**src/rtl/pingpong_pkg.sv**
```systemverilog
// Shared types and constants for the ping-pong counter generator.
// Holds the run-mode enum, direction encodings and the config values
// restored by reset (upper bound resets to all-ones, so it lives in the top).
package pingpong_pkg;

  typedef enum logic [1:0] {
    PINGPONG = 2'b00,
    WRAP     = 2'b01,
    ONESHOT  = 2'b10,
    RSVD     = 2'b11
  } mode_t;

  localparam logic DIR_UP   = 1'b0;
  localparam logic DIR_DOWN = 1'b1;

  localparam int    RST_LO   = 0;
  localparam int    RST_STEP = 1;
  localparam mode_t RST_MODE = PINGPONG;

endpackage

```
**src/rtl/pingpong_next.sv**
```systemverilog
// Combinational next-state for the counter: given current count/direction,
// active config and flip, produce next count, next direction and done-set.
// Ports: count, dir, lo, hi, step, mode, flip in; next_count, next_dir, done_set out.
module pingpong_next
  import pingpong_pkg::*;
#(
  parameter int WIDTH = 4
) (
  input  logic [WIDTH-1:0] count,
  input  logic             dir,
  input  logic [WIDTH-1:0] lo,
  input  logic [WIDTH-1:0] hi,
  input  logic [WIDTH-1:0] step,
  input  mode_t            mode,
  input  logic             flip,
  output logic [WIDTH-1:0] next_count,
  output logic             next_dir,
  output logic             done_set
);

  // One extra bit keeps the up-sum and the down-limit free of wraparound.
  logic [WIDTH:0] up_sum;
  logic [WIDTH:0] dn_lim;
  logic           at_bound;
  logic           eff_dir;

  always_comb begin
    up_sum     = {1'b0, count} + {1'b0, step};
    dn_lim     = {1'b0, lo} + {1'b0, step};
    at_bound   = (count == lo) || (count == hi);
    eff_dir    = dir;
    next_count = count;
    next_dir   = dir;
    done_set   = 1'b0;

    // A flip away from the bounds reverses first, then steps the new way.
    if (mode == PINGPONG && flip && !at_bound) begin
      eff_dir = ~dir;
    end

    case (mode)
      PINGPONG: begin
        if (eff_dir == DIR_UP) begin
          if (up_sum >= {1'b0, hi}) begin
            next_count = hi;
            next_dir   = DIR_DOWN;
          end else begin
            next_count = up_sum[WIDTH-1:0];
            next_dir   = DIR_UP;
          end
        end else begin
          // count - step <= lo  rewritten as  count <= lo + step
          if ({1'b0, count} <= dn_lim) begin
            next_count = lo;
            next_dir   = DIR_UP;
          end else begin
            next_count = count - step;
            next_dir   = DIR_DOWN;
          end
        end
      end
      WRAP: begin
        next_dir = DIR_UP;
        if (count == hi) begin
          next_count = lo;
        end else if (up_sum >= {1'b0, hi}) begin
          next_count = hi;
        end else begin
          next_count = up_sum[WIDTH-1:0];
        end
      end
      ONESHOT: begin
        next_dir = DIR_UP;
        // Once at hi this keeps re-selecting hi, so the count parks there.
        if (up_sum >= {1'b0, hi}) begin
          next_count = hi;
          done_set   = 1'b1;
        end else begin
          next_count = up_sum[WIDTH-1:0];
        end
      end
      default: begin
        next_count = count;
        next_dir   = dir;
      end
    endcase
  end

endmodule

```
**src/rtl/pingpong_counter_gen.sv**
```systemverilog
// Programmable sweep generator: bounded up/down counter with pingpong/wrap/oneshot modes.
// Ports: clk, rst; load+lo/hi/step/mode config; hold, flip controls;
// out, dir, max, min, done, cfg_err status (all registered or decoded from registers).
module pingpong_counter_gen
  import pingpong_pkg::*;
#(
  parameter int WIDTH = 4
) (
  input  logic             clk,
  input  logic             rst,
  input  logic             load,
  input  logic [WIDTH-1:0] lo,
  input  logic [WIDTH-1:0] hi,
  input  logic [WIDTH-1:0] step,
  input  logic [1:0]       mode,
  input  logic             hold,
  input  logic             flip,
  output logic [WIDTH-1:0] out,
  output logic             dir,
  output logic             max,
  output logic             min,
  output logic             done,
  output logic             cfg_err
);

  logic [WIDTH-1:0] lo_q;
  logic [WIDTH-1:0] hi_q;
  logic [WIDTH-1:0] step_q;
  mode_t            mode_q;

  logic [WIDTH-1:0] next_count;
  logic             next_dir;
  logic             done_set;
  logic             cfg_ok;

  assign cfg_ok = (lo < hi) && (step != '0) && (mode_t'(mode) != RSVD);

  pingpong_next #(.WIDTH(WIDTH)) u_next (
    .count      (out),
    .dir        (dir),
    .lo         (lo_q),
    .hi         (hi_q),
    .step       (step_q),
    .mode       (mode_q),
    .flip       (flip),
    .next_count (next_count),
    .next_dir   (next_dir),
    .done_set   (done_set)
  );

  always_ff @(posedge clk or posedge rst) begin
    if (rst) begin
      out     <= WIDTH'(RST_LO);
      dir     <= DIR_UP;
      done    <= 1'b0;
      cfg_err <= 1'b0;
      lo_q    <= WIDTH'(RST_LO);
      hi_q    <= '1;
      step_q  <= WIDTH'(RST_STEP);
      mode_q  <= RST_MODE;
    end else if (load) begin
      if (cfg_ok) begin
        lo_q    <= lo;
        hi_q    <= hi;
        step_q  <= step;
        mode_q  <= mode_t'(mode);
        out     <= lo;
        dir     <= DIR_UP;
        done    <= 1'b0;
        cfg_err <= 1'b0;
      end else begin
        // Rejected config: keep counting state, skip this cycle's step.
        cfg_err <= 1'b1;
      end
    end else if (!hold) begin
      out  <= next_count;
      dir  <= next_dir;
      done <= done | done_set;
    end
  end

  assign max = (out == hi_q);
  assign min = (out == lo_q);

endmodule

```
**config.mk**
```make
export PLATFORM = asap7
export DESIGN_NAME = pingpong_counter_gen
export DESIGN_NICKNAME = d
export VERILOG_FILES = /design/src/rtl/pingpong_pkg.sv /design/src/rtl/pingpong_next.sv /design/src/rtl/pingpong_counter_gen.sv
export SDC_FILE = /design/constraint.sdc
export NUM_CORES = 1
export LEC_CHECK = 0
export BUFFER_PORTS_ARGS = -buffer_cell BUFx2_ASAP7_75t_R
export CELL_PAD_IN_SITES_DETAIL_PLACEMENT = 0
export CELL_PAD_IN_SITES_GLOBAL_PLACEMENT = 1
export CORE_UTILIZATION = 49
export CORNER = WC
export DETAILED_ROUTE_END_ITERATION = 16
export PLACE_DENSITY = 0.84
export SYNTH_ARGS = -nofsm -noshare
export SYNTH_HDL_FRONTEND = slang
export SYNTH_SLANG_ARGS = --single-unit
```
**constraint.sdc**
```tcl
# times in ps, capacitances in fF
create_clock -name clk -period 2040 [get_ports clk]
set_input_delay 408 -clock clk [delete_from_list [all_inputs] [get_ports clk]]
set_output_delay 408 -clock clk [all_outputs]
set_load 10 [all_outputs]
```
==> impl_metrics.tcl, run 1 <==
set metrics [dict create \
    drcViolationCount 0 \
    cp_slowest_stage_delay_ps 156 \
    cts_made_buffers 3 \
    hold_path_class "flop to flop" \
    rsz0062_at_grt "no" \
    area_delta_synth_final_pct 11.9 \
    io_pins 28 \
    place_ws_ps 1118 \
    min_period_ps 852 \
    dr.pass1.iters 3 \
    min_delay_path_depth 2 \
    crit_type "flop to output port" \
    rrSetupSlack_ps 1215 \
    vias_per_cell 6.36 \
    grt_usage_pct 7.00 \
    path_max_fanout 8 \
    slowest_stage "DFFASRHQNx1" \
    fin_crit_sh_pct 41.8 \
    ys_ff_latch 21 \
    synth_area_um2 26.6 \
    clkSinkCount 21 \
    drive_above_1_share_pct 33.7 \
    core_area_um2 53.5 \
    worstReg2RegStart "out[1]" \
    drv_cap 0 \
    holdWs_ps 102 \
    cts_setup_buffers 0 \
    synth_area_per_cell_um2 0.127 \
    diodes 0 \
    status "finished clean" \
    ys_warn_count 1 \
    overflow 0 \
    power_density_nw_per_um2 2500 \
    arrival_ps 444 \
    ir_worst_vdd_mv 0.428 \
    initialDrtViolationCount 67 \
    rr_endpoint "out[1]" \
    synth.yosys.seq_area_share_pct 29.9 \
    cp_cell_sequence "XOR2x2, OR4x1, INVx1, BUFx2" \
    die_x_um 9.37 \
    hold_path_end "done" \
    startpoint_type "flop" \
    grt_pass1_vias 1753 \
    routed_wl_um 483 \
    clk_latency_ps 70 \
    htreeDepth 1 \
    post_cts_resized 0 \
    vias 1889 \
    finalMaxSlewViolations 0 \
    clockRootBuffer "BUFx2" \
    port_buffers 27 \
    cp.required_ps 1632 \
    grt_max_degree 36 \
    p_leak_nw 253 \
    dp_hpwl_um 386 \
    synth_cells 210 \
    initial_utilization_pct 49.7 \
    finClkSkew_ps 6.81 \
    routedWlPerCell_um 1.63 \
    n_fill_cell 323 \
    ant_nets 0 \
    rr_worst_depth 12 \
    worstMarginPinSlew_ps 216 \
    slew_headroom_pct 32.5 \
    gp_congestion 0.536 \
    postCtsHoldBufs 0 \
    setup_tns_ps 0 \
    hold_violations 0 \
    setup_ws_ps 1188 \
    clockBufferDepth 2 \
    rows 27 \
    setup_viol 0 \
    yosys.cell_types.count 32 \
    cts_tree "built" \
    fmax_ghz 1.17 \
    grt_first_pass_wirelength_um 792 \
    end_kind "output port" \
    hold_start "done" \
    die_h_um 9.37 \
    nets 270 \
    clkTransAtPathRegs_ps 54 \
    die_area_um2 87.8 \
]
registers in the layout, summed over array words and instances (netlist names):
register / flops
hi_q: 4
lo_q: 4
out: 4
step_q: 4
mode_q: 2
cfg_err: 1
dir: 1
done: 1
worst max path at each step:
stage / from / end / slack (ps) / cells past startpoint
after global routing: out[2] / max / 1172 / 4
after global placement: lo[0] / out[1] / 1122 / 9
after floorplan: out[1] / out[1] / 1125 / 14
final: out[2] / max / 1188 / 4
after CTS: out[2] / max / 1183 / 4
after detailed placement: lo[0] / out[1] / 1118 / 9
synthesized netlist by cell type:
library cell / instances / area, µm²
AND2x2: 1 / 0.0875
AND3x1: 3 / 0.262
AO21x1: 15 / 1.31
AO221x1: 1 / 0.146
AO32x1: 2 / 0.233
AOI211x1: 2 / 0.350
AOI21x1: 2 / 0.233
BUFx2: 15 / 1.09
BUFx3: 1 / 0.0875
BUFx6f: 3 / 0.437
DFFASRHQNx1: 21 / 7.96
FAx1: 7 / 1.43
INVx1: 33 / 1.44
MAJx2: 4 / 0.525
NAND2x1: 29 / 2.54
NOR2x1: 11 / 0.962
OA211x2: 10 / 1.17
OA21x2: 16 / 1.63
OA221x2: 1 / 0.233
OA222x2: 1 / 0.175
OAI21x1: 2 / 0.233
OAI22x1: 1 / 0.146
OR2x2: 2 / 0.175
OR2x4: 1 / 0.117
OR3x1: 2 / 0.175
OR4x1: 4 / 0.408
OR5x1: 2 / 0.233
TIEHIx1: 1 / 0.0437
XNOR2x1: 2 / 0.350
XNOR2x2: 8 / 1.28
XOR2x1: 2 / 0.350
XOR2x2: 5 / 0.802
area by class of cell:
| cell class | count | area (µm²) | share of cell area [%] |
|---|---|---|---|
| flip-flops and latches | 21 | 7.96 | 26.7 |
| inverters | 33 | 1.44 | 4.84 |
| tie cells | 21 | 0.919 | 3.08 |
| clock buffers | 4 | 0.292 | 0.978 |
| multi-input cells | 136 | 15.6 | 52.3 |
| repair buffers | 28 | 2.04 | 6.85 |
| well taps | 54 | 1.57 | 5.28 |
critical path: cells and delay by family, from the launching register on:
kind                   cells  cell delay [ps]
buffers and inverters      2               78
AND/OR/NAND/NOR            1               73
XOR/XNOR                   1               66
flip-flops                 1              156
cell usage in the layout (no fill, tap or decap), types with 5 or more instances in the layout:
cell type,instances
BUFx2,32
XNOR2x2,8
TIEHIx1,21
INVx1,33
NOR2x1,11
OA211x2,10
FAx1,7
OA21x2,16
XOR2x2,5
DFFASRHQNx1,21
AO21x1,14
NAND2x1,29
where the power goes:
part,internal (mW),switching (mW)
sequential,0.0128,0.00624
combinational,0.0241,0.0266
clock,0.00156,0.00281
total,0.0385,0.0356
through the flow:
step           area [µm²]  total power, mW  instances  utilization (%)
2_1_floorplan        27.5           0.0666        230                -
3_3_place_gp         29.5           0.0701        293             55.1
3_5_place_dp         29.5           0.0701        293             55.1
4_1_cts              29.8           0.0744        297             55.7
5_1_grt              29.8           0.0772        297             55.7
6_report             29.8           0.0744        297             55.7
routing by layer:
layer  up-vias  global-route usage, %  wire, µm
M5           0                   2.16        15
M2        1061                   16.3       194
M6           0                      0         0
M7           -                      0         0
M1         704                      -         -
M3         102                   14.0       236
M4          22                   1.59        36
kinds of logic after synthesis:
| group | share of synthesized area (%) |
|---|---|
| adder cells (fa/ha/maj) | 7.34 |
| XOR/XNOR | 10.5 |
| other | 0.164 |
| AND/OR/NAND/NOR | 18.6 |
| flip-flops | 29.9 |
| AO/OA/AOI/OAI | 22.0 |
| buffers and inverters | 11.5 |
(Power assumes the default switching activity.)
==> run 2, diff against run 1 <==
--- a/config.mk
+++ b/config.mk
@@ -5,13 +5,14 @@
 export SDC_FILE = /design/constraint.sdc
 export NUM_CORES = 1
 export LEC_CHECK = 0
+export ABC_AREA = 1
 export BUFFER_PORTS_ARGS = -buffer_cell BUFx2_ASAP7_75t_R
 export CELL_PAD_IN_SITES_DETAIL_PLACEMENT = 0
 export CELL_PAD_IN_SITES_GLOBAL_PLACEMENT = 1
-export CORE_UTILIZATION = 49
+export CORE_UTILIZATION = 42
 export CORNER = WC
 export DETAILED_ROUTE_END_ITERATION = 16
-export PLACE_DENSITY = 0.84
+export PLACE_DENSITY = 0.76
 export SYNTH_ARGS = -nofsm -noshare
 export SYNTH_HDL_FRONTEND = slang
 export SYNTH_SLANG_ARGS = --single-unit
==> constraint.sdc (replaced) <==
# times in ps, capacitances in fF
create_clock -name clk -period 697 [get_ports clk]
set_input_delay 139.4 -clock clk [delete_from_list [all_inputs] [get_ports clk]]
set_output_delay 139.4 -clock clk [all_outputs]
set_load 10 [all_outputs]
==> run 2 against run 1 <==
Effect of this change:
- hold slack lost 5.6 ps
- total power grew to 3.9 times the previous value
- final cell count is 30% higher
- die area up 30%
- first-iteration DRC count decreased by 16%
- worst setup slack got worse by 1200 ps
- combinational power rose to 4.5 times the previous value
- design area is 25% higher
- clock skew up 1.5 ps
- synthesized cell count grew 26%
==> impl_metrics.tcl, run 2 <==
set metrics [dict create \
    arrival_ps 722 \
    end_kind "flop" \
    vias_per_cell 6.17 \
    setup_ws_ps 27.2 \
    finClkSkew_ps 8.34 \
    dpl_cell_area_um2 36.6 \
    final_common_cell "INVx1" \
    initial_utilization_pct 44.0 \
    rrSetupSlack_ps 27 \
    m4_usage_pct 2.56 \
    synth_top_area_cell "DFFASRHQNx1" \
    synth_commonest_cells "INVx1, OAI21x1, AOI21x1" \
    port_buffers 27 \
    postCtsHoldBufs 0 \
    diodes 0 \
    overflow 0 \
    fin_crit_sh_pct 96.1 \
    fmax_ghz 1.49 \
    final_cell_mix "INVx1, BUFx2, OAI21x1" \
    rr_worst_depth 16 \
    die_h_um 10.7 \
    grt_usage_pct 7.82 \
    die_area_um2 115 \
    setup_viol 0 \
    cp.required_ps 749 \
    grt_util_m2_pct 18.6 \
    place_ws_ps 35.8 \
    core_area_um2 72.3 \
    die_x_um 10.7 \
    drcViolationCount 0 \
    dp_hpwl_um 592 \
    ant_nets 0 \
    htreeDepth 1 \
    slowest_stage "DFFASRHQNx1" \
    hold_path_class "primary input to flop" \
    routedWlPerCell_um 1.81 \
    startpoint_type "flop" \
    yosysTopAreaCellShare_pct 25.0 \
    finalMaxSlewViolations 0 \
    drive_above_1_share_pct 23.8 \
    rows 31 \
    slew_headroom_pct 45.0 \
    min_period_ps 670 \
    use_m3_pct 15.7 \
    clkSinkCount 21 \
    clockRootBuffer "BUFx2" \
    grt_first_pass_wirelength_mm 1.10 \
    ys_warn_count 1 \
    clkTransAtPathRegs_ps 64 \
    yosys.cell_types.count 32 \
    initialDrtViolationCount 56 \
    cts_made_buffers 3 \
    synth.area.top_cells "DFFASRHQNx1, OAI21x1, AOI21x1, INVx1, AO21x1" \
    cp_cell_sequence "NOR2x1, FAx1, FAx1, INVx1, FAx1, INVx1, NAND2x1, NAND3x1, NOR2x1, INVx1, NAND2x1, OAI21x1, AOI21x1, OAI21x1, AOI21x1, OAI21x1" \
    gp_congestion 0.577 \
    clockBufferDepth 2 \
    stdcell_area_um2 37.3 \
    nets 351 \
    crit_type "flop to flop" \
    rsz0062_at_grt "yes" \
    cp_slowest_stage_delay_ps 118 \
    io_pins 28 \
    synth.yosys.seq_area_share_pct 25.0 \
    synthFlopType "DFFASRHQNx1" \
    dr.pass1.iters 3 \
    synth.most_common_cell "INVx1" \
    worstMarginPinSlew_ps 176 \
    path_max_fanout 3 \
    hold_violations 0 \
    synth_async_sr_flop_share_pct 100 \
    cts_tree "built" \
    ir_worst_vdd_mv 1.84 \
    ys_ff_latch 21 \
    grt_pass1_vias 2210 \
    synth_area_per_cell_um2 0.121 \
    power_density_nw_per_um2 7780 \
    drv_cap 0 \
    crit_start "step_q[0]" \
    vias 2380 \
    area_delta_synth_final_pct 17.3 \
    clk_latency_ps 73 \
    synth_cells 264 \
    crit_path_end "out[2]" \
    grt_max_degree 22 \
    rr_endpoint "out[2]" \
    status "finished clean" \
    busiest_layer "M2" \
    routed_wl_um 697 \
    p_leak_nw 326 \
    worstReg2RegStart "step_q[0]" \
    synth_area_um2 31.8 \
]
run 2: repair_timing:
item / in CTS / in global routing
setup buffers: 0 / 3
endpoints found under the setup margin: 0 / 4
gates resized for setup: 0 / 2
run 2: worst min-delay path by stage:
| stage | from | endpoint | slack, ps | cells after the start |
|---|---|---|---|---|
| 2_1_floorplan | dir | dir | 97 | 2 |
| 3_3_place_gp | dir | dir | 101 | 2 |
| 3_5_place_dp | dir | dir | 103 | 2 |
| 4_1_cts | lo[1] | out[1] | 98 | 3 |
| 5_1_grt | lo[0] | out[0] | 98 | 3 |
| 6_report | lo[0] | out[0] | 97 | 3 |
run 2: worst max-delay path: cells and delay by family (launching register included):
| kind | cells | cell delay, ps |
|---|---|---|
| DFF | 1 | 118 |
| AOI/OAI and AO/OA | 5 | 124 |
| adders and majority gates | 3 | 179 |
| buffers and inverters | 3 | 95 |
| and+or+nand+nor | 5 | 131 |
run 2: cells by family after synthesis:
family,after synthesis,synth area share (%)
AOI/OAI and AO/OA,79,27.0
and+or+nand+nor,77,23.5
buffers and inverters,60,10.2
DFF,21,25.0
xor gates and xnor gates,18,9.34
adders and majority gates,8,4.90
other,1,0.137
run 2: final cells by class:
class                      count  area [µm²]
clock buffer                   4       0.423
fill                         430        35.0
sequential                    21        7.96
tap                           62        1.81
inverter                      52        2.36
timing repair buffer          44        3.21
multi-input combinational    182        20.6
tie                           21       0.919
run 2: layer usage:
metal	share of wire, %	up-vias	routed length, µm
M4	9.6	8	67
M2	39	1317	274
M6	0	0	0
M3	49	132	345
M7	0	-	0
M1	-	923	-
M5	1.1	0	8
run 2: metrics by stage:
step | cells | util [%] | hold slack, ps | TNS [ps] | power [mW]
floorplan | 284 | - | 96.7 | 0 | 0.244
global placement | 379 | 50.6 | 101 | 0 | 0.268
detailed placement | 379 | 50.6 | 103 | 0 | 0.269
CTS | 383 | 51.2 | 97.5 | 0 | 0.287
global route | 386 | 51.6 | 97.6 | -5.57 | 0.302
finish | 386 | 51.6 | 96.7 | 0 | 0.290
run 2: where the power goes:
group / switching (mW) / leakage [nW] / internal (mW) / total [mW]
registers: 0.00818 / 48.4 / 0.0353 / 0.0435
logic: 0.144 / 271 / 0.0854 / 0.229
clock network: 0.00940 / 7.07 / 0.00821 / 0.0176
total: 0.161 / 326 / 0.129 / 0.290
==> run 3, diff against run 2 <==
--- a/config.mk
+++ b/config.mk
@@ -5,14 +5,13 @@
 export SDC_FILE = /design/constraint.sdc
 export NUM_CORES = 1
 export LEC_CHECK = 0
-export ABC_AREA = 1
 export BUFFER_PORTS_ARGS = -buffer_cell BUFx2_ASAP7_75t_R
 export CELL_PAD_IN_SITES_DETAIL_PLACEMENT = 0
 export CELL_PAD_IN_SITES_GLOBAL_PLACEMENT = 1
-export CORE_UTILIZATION = 42
+export CORE_UTILIZATION = 41
 export CORNER = WC
 export DETAILED_ROUTE_END_ITERATION = 16
-export PLACE_DENSITY = 0.76
+export PLACE_DENSITY = 0.75
 export SYNTH_ARGS = -nofsm -noshare
 export SYNTH_HDL_FRONTEND = slang
 export SYNTH_SLANG_ARGS = --single-unit
==> constraint.sdc (replaced) <==
# times in ps, capacitances in fF
create_clock -name clk -period 697 [get_ports clk]
set_input_delay 139.4 -clock clk [delete_from_list [all_inputs] [get_ports clk]]
set_output_delay 139.4 -clock clk [all_outputs]
set_load 2 [all_outputs]
==> run 3 against run 2 <==
Effect of this change:
- the flow now finishes with violations (negative setup slack)
- final cell count shrank 17%
- worst setup slack worse by 50 ps
- sequential share of layout area is 3.9 points higher
- critical path type unchanged
- critical endpoint unchanged
- largest cell class unchanged
- highest routed layer unchanged
==> impl_metrics.tcl, run 3 (synthesis results as in run 1) <==
set metrics [dict create \
    status "complete, but fails checks" \
    violations "negative setup slack" \
    post-place-cells 315 \
    crit_start "out[0]" \
    core_area_um2 62.6 \
    holdWs_ps 91.7 \
    initialDrtViolationCount 43 \
    min_period_ps 719 \
    clkTransAtPathRegs_ps 59 \
    final_common_cell "BUFx2" \
    hold_path_class "primary input to asynchronous set/reset pin" \
    place_ws_ps -15.9 \
    finClkSkew_ps 7.64 \
    end_kind "flop" \
    n_fill_cell 386 \
    clk_latency_ps 71 \
    m4_usage_pct 1.58 \
    finish.utilization_pct 50.3 \
    pwr-share-comb_pct 72.3 \
    drive_above_1_share_pct 39.5 \
    rsz0062_at_grt "yes" \
    power_density_nw_per_um2 6850 \
    die_h_um 10.1 \
    routed_wl_um 531 \
    area_delta_synth_final_pct 18.3 \
    grt_pass1_vias 1918 \
    die_area_um2 101 \
    grt_max_degree 35 \
    slew_headroom_pct 31.3 \
    rows 29 \
    grt_usage_pct 6.96 \
    overflow 0 \
    hold_violations 0 \
    postCtsHoldBufs 0 \
    drcViolationCount 0 \
    clockRootBuffer "BUFx2" \
    rr_endpoint "out[2]" \
    p_leak_nw 278 \
    diodes 0 \
    path_max_fanout 6 \
    initial_utilization_pct 42.5 \
    grt_first_pass_wirelength_um 886 \
    routedWlPerCell_um 1.65 \
    vias 1891 \
    use_m3_pct 14.7 \
    nets 290 \
    swShare_pct 42.7 \
    rrSetupSlack_ps -22 \
    vias_per_cell 5.89 \
    setup_viol 3 \
    fin_crit_sh_pct 103 \
    startpoint_type "flop" \
    ant_nets 0 \
    setup_ws_ps -22.4 \
    die_x_um 10.1 \
    cp.required_ps 765 \
    crit_type "flop to flop" \
    drv_cap 0 \
    setup_tns_ps -39.9 \
    clockPowerShare_pct 6.2 \
    power.switching_mw 0.0920 \
    fmax_ghz 1.39 \
    stdcell_count 321 \
    worstReg2RegStart "out[0]" \
    clockBufferDepth 2 \
    clkSinkCount 21 \
    dr.pass1.iters 4 \
    power_frac_seq_pct 21.5 \
    finalMaxSlewViolations 0 \
    p_int_mw 0.123 \
    ir_worst_vdd_mv 1.48 \
    htreeDepth 1 \
    grt_util_m2_pct 15.6 \
    dp_hpwl_um 431 \
    busiest_layer "M2" \
    gp_congestion 0.525 \
    crit_path_end "out[2]" \
    port_buffers 27 \
    cts_made_buffers 3 \
    io_pins 28 \
    cts_tree "built" \
    rr_worst_depth 14 \
    final_cell_mix "BUFx2, INVx1, NAND2x1" \
    arrival_ps 787 \
    worstMarginPinSlew_ps 220 \
]
run 3: changes by cell type in the layout (fill, tap and decap cells not counted), moves of 4 or more:
| cell | before | now |
|---|---|---|
| OA21x2 | 5 | 16 |
| AO21x1 | 22 | 14 |
| NAND2x1 | 20 | 29 |
| OA211x2 | 0 | 10 |
| NOR2x1 | 20 | 11 |
| AND3x1 | 20 | 3 |
| XOR2x2 | 9 | 5 |
| AOI21x1 | 23 | 2 |
| XNOR2x2 | 3 | 8 |
| INVx1 | 49 | 31 |
| NAND3x1 | 5 | 0 |
| OAI21x1 | 24 | 2 |
run 3: layer usage:
layer / up-vias / routed length [µm]
M1: 740 / -
M4: 17 / 40
M2: 1058 / 200
M5: 0 / 15
M3: 76 / 276
M7: - / 0
M6: 0 / 0
run 3: critical path: stages, from the launching register on:
cell and delay [ps]:
DFFASRHQNx1 109, NOR2x1 31, FAx1 37, FAx1 47, INVx1 30, FAx1 88
BUFx3 41, AO21x1 35, NAND2x1 19, OA211x2 57, NOR2x1 21, AO21x1 40
OA221x2 49, OR4x1 56, OA211x2 54
run 3: what timing repair did:
item | 4_1_cts | 5_1_grt
setup buffers | 2 | 0
endpoints found under the setup margin | 3 | 4
pin swaps | 3 | 0
resized for setup | 1 | 0
run 3: worst min path at each step:
stage                  from         to  cells after the start
floorplan              done       done                      2
global placement       done       done                      2
detailed placement     done       done                      2
CTS                   hi[2]    hi_q[2]                      2
global route        step[1]  step_q[1]                      2
finish                  rst  step_q[2]                      2
run 3: power by group through the flow:
stage          Sequential, mW  Combinational, mW  Clock (mW)
3_5_place_dp           0.0473              0.151           0
3_3_place_gp           0.0473              0.151           0
6_report               0.0464              0.156      0.0134
2_1_floorplan          0.0499              0.132           0
5_1_grt                0.0471              0.164      0.0144
4_1_cts                0.0465              0.157      0.0138
run 3: cell type report:
class / instances / area (µm²) / share of cell area (%)
clock buffer: 4 / 0.292 / 0.926
inverter: 33 / 1.47 / 4.68
multi-input combinational: 136 / 15.6 / 49.6
sequential: 21 / 7.96 / 25.3
tap: 58 / 1.69 / 5.37
tie: 21 / 0.919 / 2.92
timing repair buffer: 48 / 3.53 / 11.2
run 3: per-stage QoR:
| step | power [mW] | instance area, µm² |
|---|---|---|
| final | 0.216 | 31.5 |
| after global placement | 0.198 | 31.0 |
| after CTS | 0.217 | 31.5 |
| after global routing | 0.226 | 31.5 |
| after detailed placement | 0.199 | 31.0 |
| after floorplan | 0.182 | 27.7 |
